`src/rtl/sccb_pkg.sv`:
```
// Shared types and table marker encodings for the SCCB configuration sequencer.
package sccb_pkg;

  typedef enum logic [3:0] {
    ST_IDLE,
    ST_PWRUP,
    ST_FETCH,
    ST_DECODE,
    ST_DELAY,
    ST_WR_REQ,
    ST_WR_WAIT,
    ST_RD_REQ,
    ST_RD_WAIT,
    ST_CHECK,
    ST_DONE,
    ST_ERR
  } state_t;

  localparam logic [15:0] TBL_END = 16'hFFFF;
  localparam logic [7:0]  TBL_DLY = 8'hFE;

endpackage

```
`src/rtl/sccb_dly_timer.sv`:
```
// Unit delay timer: load a unit count, count DLY_CYC clocks per unit, pulse expire on the last cycle.
module sccb_dly_timer #(
  parameter int DLY_CYC = 50000
) (
  input  logic       clk,
  input  logic       rst,
  input  logic       load,
  input  logic [7:0] units,
  output logic       expire
);

  localparam int CW = (DLY_CYC > 1) ? $clog2(DLY_CYC) : 1;
  localparam logic [CW-1:0] CYC_LAST = CW'(DLY_CYC - 1);

  logic [CW-1:0] cyc;
  logic [7:0]    left;
  logic          run;

  // Combinational so the owner can leave its wait state on the final counted cycle.
  assign expire = run && (cyc == CYC_LAST) && (left == 8'd1);

  always_ff @(posedge clk) begin
    if (rst) begin
      run  <= 1'b0;
      cyc  <= '0;
      left <= '0;
    end else if (load) begin
      run  <= (units != 8'd0);
      cyc  <= '0;
      left <= units;
    end else if (run) begin
      if (cyc == CYC_LAST) begin
        cyc  <= '0;
        left <= left - 8'd1;
        if (left == 8'd1) run <= 1'b0;
      end else begin
        cyc <= cyc + CW'(1);
      end
    end
  end

endmodule

```
`src/rtl/sccb_cfg_seq.sv`:
```
// Power-up register table walker: one SCCB write per entry, optional readback compare with retry.
module sccb_cfg_seq
  import sccb_pkg::*;
#(
  parameter int IDX_W      = 6,
  parameter int DLY_CYC    = 50000,
  parameter int PWRUP_UNIT = 20,
  parameter int VERIFY     = 1,
  parameter int MAX_RETRY  = 3,
  parameter int TO_CYC     = 200000
) (
  input  logic             clk,
  input  logic             rst,
  input  logic             start,
  output logic             busy,
  output logic             done,
  output logic             err,
  output logic [IDX_W-1:0] err_idx,
  output logic [IDX_W-1:0] tbl_idx,
  input  logic [15:0]      tbl_rdata,
  output logic [7:0]       addr,
  output logic [7:0]       wdata,
  output logic             wr_en,
  output logic             rd_en,
  input  logic [7:0]       rdata,
  input  logic             rdata_vld,
  input  logic             rdy
);

  localparam int RW = (MAX_RETRY > 0) ? $clog2(MAX_RETRY + 1) : 1;
  localparam int TW = $clog2(TO_CYC + 1);
  localparam logic [RW-1:0] RETRY_MAX = RW'(MAX_RETRY);
  localparam logic [TW-1:0] TO_LAST   = TW'(TO_CYC - 1);
  localparam logic [7:0]    PWR_U     = 8'(PWRUP_UNIT);

  state_t           state, nxt;
  logic [IDX_W-1:0] idx;
  logic [RW-1:0]    retry;
  logic [TW-1:0]    to_cnt;
  logic             seen_low;
  logic [7:0]       rd_q;

  logic       dly_load, dly_exp;
  logic [7:0] dly_units;
  logic       idx_clr, idx_inc, retry_clr, retry_inc;
  logic       to_clr, ent_lat, rd_lat, err_lat;
  logic       adv, fail;
  logic       in_wait, timeout, is_last;

  assign in_wait = (state == ST_WR_WAIT) || (state == ST_RD_WAIT);
  assign timeout = in_wait && (to_cnt == TO_LAST);
  assign is_last = &idx;

  assign tbl_idx = idx;
  assign busy    = !((state == ST_IDLE) || (state == ST_DONE) || (state == ST_ERR));
  assign done    = (state == ST_DONE);
  assign err     = (state == ST_ERR);

  sccb_dly_timer #(.DLY_CYC(DLY_CYC)) u_dly (
    .clk    (clk),
    .rst    (rst),
    .load   (dly_load),
    .units  (dly_units),
    .expire (dly_exp)
  );

  always_ff @(posedge clk) begin
    if (rst) state <= ST_IDLE;
    else     state <= nxt;
  end

  always_comb begin
    nxt       = state;
    wr_en     = 1'b0;
    rd_en     = 1'b0;
    dly_load  = 1'b0;
    dly_units = tbl_rdata[7:0];
    idx_clr   = 1'b0;
    idx_inc   = 1'b0;
    retry_clr = 1'b0;
    retry_inc = 1'b0;
    to_clr    = 1'b0;
    ent_lat   = 1'b0;
    rd_lat    = 1'b0;
    err_lat   = 1'b0;
    adv       = 1'b0;
    fail      = 1'b0;
    case (state)
      ST_IDLE, ST_DONE, ST_ERR: begin
        if (start) begin
          idx_clr   = 1'b1;
          retry_clr = 1'b1;
          if (PWR_U == 8'd0) begin
            nxt = ST_FETCH;
          end else begin
            dly_load  = 1'b1;
            dly_units = PWR_U;
            nxt       = ST_PWRUP;
          end
        end
      end
      ST_PWRUP:  if (dly_exp) nxt = ST_FETCH;
      ST_FETCH:  nxt = ST_DECODE;
      ST_DECODE: begin
        if (tbl_rdata == TBL_END) begin
          nxt = ST_DONE;
        end else if (tbl_rdata[15:8] == TBL_DLY) begin
          if (tbl_rdata[7:0] == 8'd0) begin
            adv = 1'b1;
          end else begin
            dly_load = 1'b1;
            nxt      = ST_DELAY;
          end
        end else begin
          ent_lat = 1'b1;
          nxt     = ST_WR_REQ;
        end
      end
      ST_DELAY: if (dly_exp) adv = 1'b1;
      ST_WR_REQ: begin
        if (rdy) begin
          wr_en  = 1'b1;
          to_clr = 1'b1;
          nxt    = ST_WR_WAIT;
        end
      end
      ST_WR_WAIT: begin
        // Completion is the master going busy and then idle again.
        if (seen_low && rdy) begin
          if (VERIFY != 0) nxt = ST_RD_REQ;
          else             adv = 1'b1;
        end else if (timeout) begin
          fail = 1'b1;
        end
      end
      ST_RD_REQ: begin
        if (rdy) begin
          rd_en  = 1'b1;
          to_clr = 1'b1;
          nxt    = ST_RD_WAIT;
        end
      end
      ST_RD_WAIT: begin
        if (rdata_vld) begin
          rd_lat = 1'b1;
          nxt    = ST_CHECK;
        end else if (timeout) begin
          fail = 1'b1;
        end
      end
      ST_CHECK: begin
        if (rd_q == wdata) adv  = 1'b1;
        else               fail = 1'b1;
      end
      default: nxt = ST_IDLE;
    endcase

    // The last table slot ends the run even without an end marker.
    if (adv) begin
      retry_clr = 1'b1;
      if (is_last) begin
        nxt = ST_DONE;
      end else begin
        idx_inc = 1'b1;
        nxt     = ST_FETCH;
      end
    end
    if (fail) begin
      if (retry == RETRY_MAX) begin
        err_lat = 1'b1;
        nxt     = ST_ERR;
      end else begin
        retry_inc = 1'b1;
        nxt       = ST_WR_REQ;
      end
    end
  end

  always_ff @(posedge clk) begin
    if (rst) begin
      idx      <= '0;
      retry    <= '0;
      to_cnt   <= '0;
      seen_low <= 1'b0;
      addr     <= '0;
      wdata    <= '0;
      rd_q     <= '0;
      err_idx  <= '0;
    end else begin
      if (idx_clr)      idx <= '0;
      else if (idx_inc) idx <= idx + IDX_W'(1);

      if (retry_clr)      retry <= '0;
      else if (retry_inc) retry <= retry + RW'(1);

      if (to_clr) begin
        to_cnt   <= '0;
        seen_low <= 1'b0;
      end else if (in_wait) begin
        to_cnt <= to_cnt + TW'(1);
        if (!rdy) seen_low <= 1'b1;
      end

      if (ent_lat) {addr, wdata} <= tbl_rdata;
      if (rd_lat)  rd_q <= rdata;
      if (err_lat) err_idx <= idx;
    end
  end

endmodule
```
`config.mk`:
```
export PLATFORM = asap7
export DESIGN_NAME = sccb_cfg_seq
export DESIGN_NICKNAME = d
export VERILOG_FILES = /design/src/rtl/sccb_pkg.sv /design/src/rtl/sccb_dly_timer.sv /design/src/rtl/sccb_cfg_seq.sv
export SDC_FILE = /design/constraint.sdc
export NUM_CORES = 1
export LEC_CHECK = 0
export ABC_AREA = 1
export BUFFER_PORTS_ARGS = -buffer_cell BUFx2_ASAP7_75t_R
export CAP_MARGIN = 20
export CORE_MARGIN = 2
export CORE_UTILIZATION = 29
export CORNER = BC
export CTS_CLUSTER_DIAMETER = 30
export CTS_CLUSTER_SIZE = 28
export DETAILED_ROUTE_END_ITERATION = 16
export GPL_TIMING_DRIVEN = 0
export PLACE_DENSITY = 0.56
export SYNTH_ARGS = -nofsm -noshare
export SYNTH_HDL_FRONTEND = slang
export SYNTH_SLANG_ARGS = --single-unit
```
`constraint.sdc`:
```
# times in ps, capacitances in fF
create_clock -name clk -period 270 [get_ports clk]
set_clock_uncertainty 20 [all_clocks]
set_input_delay 0 -clock clk [delete_from_list [all_inputs] [get_ports clk]]
set_output_delay 0 -clock clk [all_outputs]
set_load 10 [all_outputs]
```
Yosys cells after proc, flatten, opt, wreduce, memory -nomap -nowiden:

Cells that the tools add are included.

* mux-type cells: 57
* add/subtract/negate cells: 5
* bitwise operators: 1
* reduce and logical (&&, ||, !) cells: 24
* eq/ne operators: 26

Operators with widths (count)
* $mux 4: 13
* $mux 8: 5
* $pmux 4 s9: 1
* $mux 1: 34
* $eq 16x16->1 const B: 2
* $ne 4x4->1 const B: 5
* $add 18x1->18 const B: 1
* $eq 18x18->1 const B: 1
* $add 16x1->16 const B: 1
* $eq 4x3->1 const B: 4
* $eq 4x4->1 const B: 4
* $mux 16: 1
* $reduce_or 2->1: 6
* $eq 4x2->1 const B: 2
* $eq 8x1->1 const B: 1
* $eq 8x8->1: 1
* $eq 8x8->1 const B: 1
* $logic_not 8->1: 1
* $reduce_and 8->1: 1
* $reduce_bool 8->1: 1
* $sub 8x1->8 const B: 1
* $add 6x1->6 const B: 1
* $ne 6x6->1 const B: 1
* $pmux 1 s3: 2
* other kinds (15): 22

* register bits after elaboration: 86

Logic depth before layout (Yosys ltp):

* depth after elaboration: 8
* depth in mapped cells: 13
* gate-level depth less buffers: 13

Modules after synthesis:

A second synthesis with hierarchy kept.

* cells, all modules: 668
* area total of the unflattened synthesis: 80.934 sq um

Modules (own cells, without submodules)
* sccb_cfg_seq: cells an instance 449, area an instance 54.617 sq um, times used 1
* sccb_dly_timer: cells an instance 219, area an instance 26.317 sq um, times used 1

Least setup slack after synthesis:

No wires, ideal clock.

* kind: register -> register
* start: register state[2]
* end: register to_cnt[9]
* cell stages (with the launch flop): 9
* data arrival time: 227.9 ps
* data required time: 234.8 ps
* path slack: 6.9 ps
* period minus slack after synthesis: 263.1 ps
* buffers on the path: 1
* path through: DFFHQNx1 -> INVx2 -> NAND2x1 -> INVx1 -> AND3x1 -> OR3x2 -> INVx3 -> BUFx2 -> AND3x2

* cells in the longest elaborated chain, start to end: 4

Ends and longest elaborated chain
* start: declaration: line sccb_cfg_seq.sv:36 `state_t state, nxt;`
* start signal: assignment: line sccb_cfg_seq.sv:69 `else state <= nxt;`
* $eq 4x3->1: line sccb_cfg_seq.sv:88 `case (state)`
* $reduce_or 2->1 (no line)
* $mux 1
* $reduce_or 2->1 (no line)
* end signal: assignment: line sccb_cfg_seq.sv:200 `to_cnt <= to_cnt + TW'(1);`
* end: declaration: line sccb_cfg_seq.sv:39 `logic [TW-1:0] to_cnt;`

Several ways; a longest one is shown, not always the timed one.
A chain may end at the register's enable or synchronous reset.

Worst setup path in the final report:

* start: register to_cnt[3]
* end: register err_idx[2]

* cells in the longest elaborated chain, start to end: 6

Ends and longest elaborated chain
* $eq 18x18->1 (*): line sccb_cfg_seq.sv:51 `assign timeout = in_wait && (to_cnt == TO_LAST);`
* $logic_and 1x1->1 (*): line sccb_cfg_seq.sv:51
* $mux 1 (*): line sccb_cfg_seq.sv:132, sccb_cfg_seq.sv:147
* $mux 1, on equally long branches: line sccb_cfg_seq.sv:144, sccb_cfg_seq.sv:129
* $pmux 1 s3 (*): line sccb_cfg_seq.sv:88
* $mux 1 (*): line sccb_cfg_seq.sv:168 `if (fail) begin`
* end signal: assignment: line sccb_cfg_seq.sv:206 `if (err_lat) err_idx <= idx;`
* end: declaration: line sccb_cfg_seq.sv:18 `output logic [IDX_W-1:0] err_idx,`

Every way passes the cells marked *; elsewhere a longest branch is shown, timed or not.

==> run_results.csv <==
group,metric,value,unit
outcome,status,"complete, no violations",
floorplan,rows,58,
route,wl_m3,717,µm
yosys,ys.warnings.count,1,
clocking,cts.clk_slew.worst_paths,25,ps
placement,gp_congestion,0.538,
placement,placed_area,82.7,µm²
route,dr.pass1.iters,3,
worst_setup_path,worstPathArrival,274,ps
clocking,cts_buffer_depth,2,
route,wl_m2,640,µm
worst_setup_path,critPathRequiredTime,286,ps
power,power.density,18900,mW/mm²
cells_and_area,final_common_cell,"BUFx2",
power,switching_share,0.362,
cells_and_area,final_nets,848,
sta,hold_ws,1.18,ps
global_route,grt_usage,0.0468,
sta,min_period_over_period,0.956,
worst_setup_path,crit_path_end_kind,"register",
placement,place_inst,795,
cells_and_area,final_util,0.378,
sta,timing.final.max_slew_violations,0,
worst_setup_path,crit_top_cell,"NOR2x1",
worst_setup_path,critical_path_buf_inv_count,1,
placement,dpl.hpwl,1170,µm
sta,maxSlewHeadroom,0.789,
worst_setup_path,crit_fanout,10,
sta,hold_viol,0,
placement,io_buffers,60,
yosys,synth-seq-area-share,0.335,
worst_setup_path,critPathTopFamily,"simple AND/OR/NAND/NOR gates",
worst_setup_path,path_cells,"NOR2x1 > NAND3x1 > NOR2x1 > NAND3x1 > OAI21x1 > NAND2x1 > BUFx3 > NOR2x1 > AOI211x1",
yosys,synth_compound_area_frac,0.159,
worst_setup_path,worstSetupStartpointType,"register",
yosys,synth_nets,648,
placement,pre_cts_slack,1.49,ps
sta,min_period,258,ps
flow_run,max_cap_violations,0,
sta,setup_viol,0,
power,p_leak,60.3,nW
power,clockPowerShare,0.230,
power,total_power,1.79,mW
power,irDropWorstVdd,5.18,mV
floorplan,coreArea,250,µm²
cells_and_area,layout_common_cells,"BUFx2 (198), INVx1 (95), NAND2x1 (94)",
clocking,cts_tree,"done",
cells_and_area,drive_above_1_share,0.425,
route,ant_nets,0,
floorplan,start_util,0.299,
route,vias,5500,
worst_hold_path,hold_class,"in2reg",
sta,tightest_slew,67.5,ps
route,m4WireLength,145,µm
global_route,grt_pass1_wl,2520,µm
floorplan,ioPinCount,62,
floorplan,dieWidth,20.1,µm
floorplan,die_area,403,µm²
floorplan,die_h,20.1,µm
worst_setup_path,slowest_stage,"DFFHQNx1",
power,internal_power,1.14,mW
sta,timing.fmax,3870,MHz
global_route,grt_max_degree,15,
yosys,syn_area,75.0,µm²
route,vias_per_cell,5.86,
route,drc,0,
power,p_seq_frac,0.337,
power,p_sw,648,µW
cells_and_area,final_area,94.7,µm²
route,drtIter0Drc,70,
global_route,grt_pass1_vias,5338,
yosys,yosys.area_share.simple,0.380,
worst_setup_path,cpPeakStageDelay,47,ps
cells_and_area,fin_cells,939,
route,routed_wl,1540,µm
sta,postLayoutSetupSlackWorst,11.9,ps
route,wl_per_cell,1.64,µm
yosys,syn_area_per_cell,0.121,µm²
global_route,overflow,0,
clocking,clock_latency,51,ps
yosys,synth-adder-area-share,0,
clocking,cts_buffers,9,
worst_setup_path,path_class,"reg2reg",
yosys,synth_comb_area_leader,"simple AND/OR/NAND/NOR gates",
yosys,yosys.area_share.xor_xnor,0.0428,
sta,tns,0,ps
cells_and_area,n_antenna_cell,0,
sta,rsz0062_at_grt,"no",
yosys,synth_seq_cells,86,
yosys,ys_types,36,
clocking,cts_sinks,86,
clocking,cts-root-buf,"BUFx4",
cells_and_area,area_growth_syn_to_layout,26.3,%
clocking,htreeDepth,3,
power,comb_power_share,0.433,
yosys,synth_cells,619,
-- final timing paths --
check / cells past startpoint / slack [ps] / from / to
setup / recovery: 9 / 12 / to_cnt[3]$_SDFFE_PP0P_ / err_idx[2]$_SDFFE_PP0P_
hold / removal: 6 / 1 / rst / to_cnt[11]$_SDFFE_PP0P_
hold reg to reg: 1 / 17 / tbl_idx[5]$_SDFFE_PP0P_ / tbl_idx[5]$_SDFFE_PP0P_
setup reg to reg: 9 / 12 / to_cnt[3]$_SDFFE_PP0P_ / err_idx[2]$_SDFFE_PP0P_
-- synth_stat cells (all sizes together) --
cell type    n  area, µm²
XOR2        10       1.60
OR4          6      0.612
NOR2        77       7.20
OA211       25       2.92
NOR3         7       1.39
AO221        1      0.146
OR3          4      0.365
AOI21       21       2.45
AND4         9      0.919
OAI21       11       1.28
DFFHQN      86       25.1
AOI211       9       1.57
AOI221       2      0.408
BUF         16       1.25
NAND2      101       9.24
INV        107       5.03
AND3        36       3.24
AO21        21       1.84
OA21        11       1.12
AND2        30       2.68
OR2          4      0.350
AOI22        1      0.146
NAND3       14       2.51
XNOR2       10       1.60
-- layer usage --
layer | track usage | share of wire | vias up
M7 | 0 | 0 | -
M6 | 0 | 0 | 0
M5 | 0.0120 | 0.027 | 0
M4 | 0.0247 | 0.094 | 42
M3 | 0.0921 | 0.46 | 180
M2 | 0.0994 | 0.41 | 2911
M1 | - | - | 2367
-- area by class of cell --
type                    instances  area (µm²)
inverters                     107        5.03
clock buffers                  13        2.26
plain buffers                  16        1.25
repair buffers                189        13.9
multi-input cells             410        43.6
clock inverters                 2       0.175
well taps                     116        3.38
fillers                      1259         156
flip-flops and latches         86        25.1
-- repair_timing --
item,4_1_cts,5_1_grt
hold buffers,124,0
resized for setup,0,2
setup buffers,0,5
endpoints found under the hold margin,71,0
endpoints found under the setup margin,0,12
-- power by group through the flow --
stage / Clock [mW] / Combinational, mW / Sequential [mW]
2_1_floorplan: 0 / 0.617 / 0.619
3_3_place_gp: 0 / 0.703 / 0.622
3_5_place_dp: 0 / 0.701 / 0.623
4_1_cts: 0.417 / 0.774 / 0.603
5_1_grt: 0.429 / 0.812 / 0.607
6_report: 0.412 / 0.776 / 0.603
-- sequential cells by signal, summed over array words and instances, names as in the netlist --
signal and flops:
addr 8, err_idx 6, rd_q 8, retry 2, seen_low 1, state 4
tbl_idx 6, to_cnt 18, u_dly.cyc 16, u_dly.left 8, u_dly.run 1, wdata 8
-- worst min-delay path, stage by stage --
cell and delay [ps]:
BUFx2 10, BUFx2 11, BUFx2 11, BUFx2 19, OR3x2 23, AOI211x1 8
-- logic make-up after synthesis --
logic type | count (synthesis)
AND/OR/NAND/NOR | 288
buffers and inverters | 123
AO/OA/AOI/OAI | 102
flip-flops | 86
XOR/XNOR | 20
No activity file was read; power rests on OpenSTA's default activity.
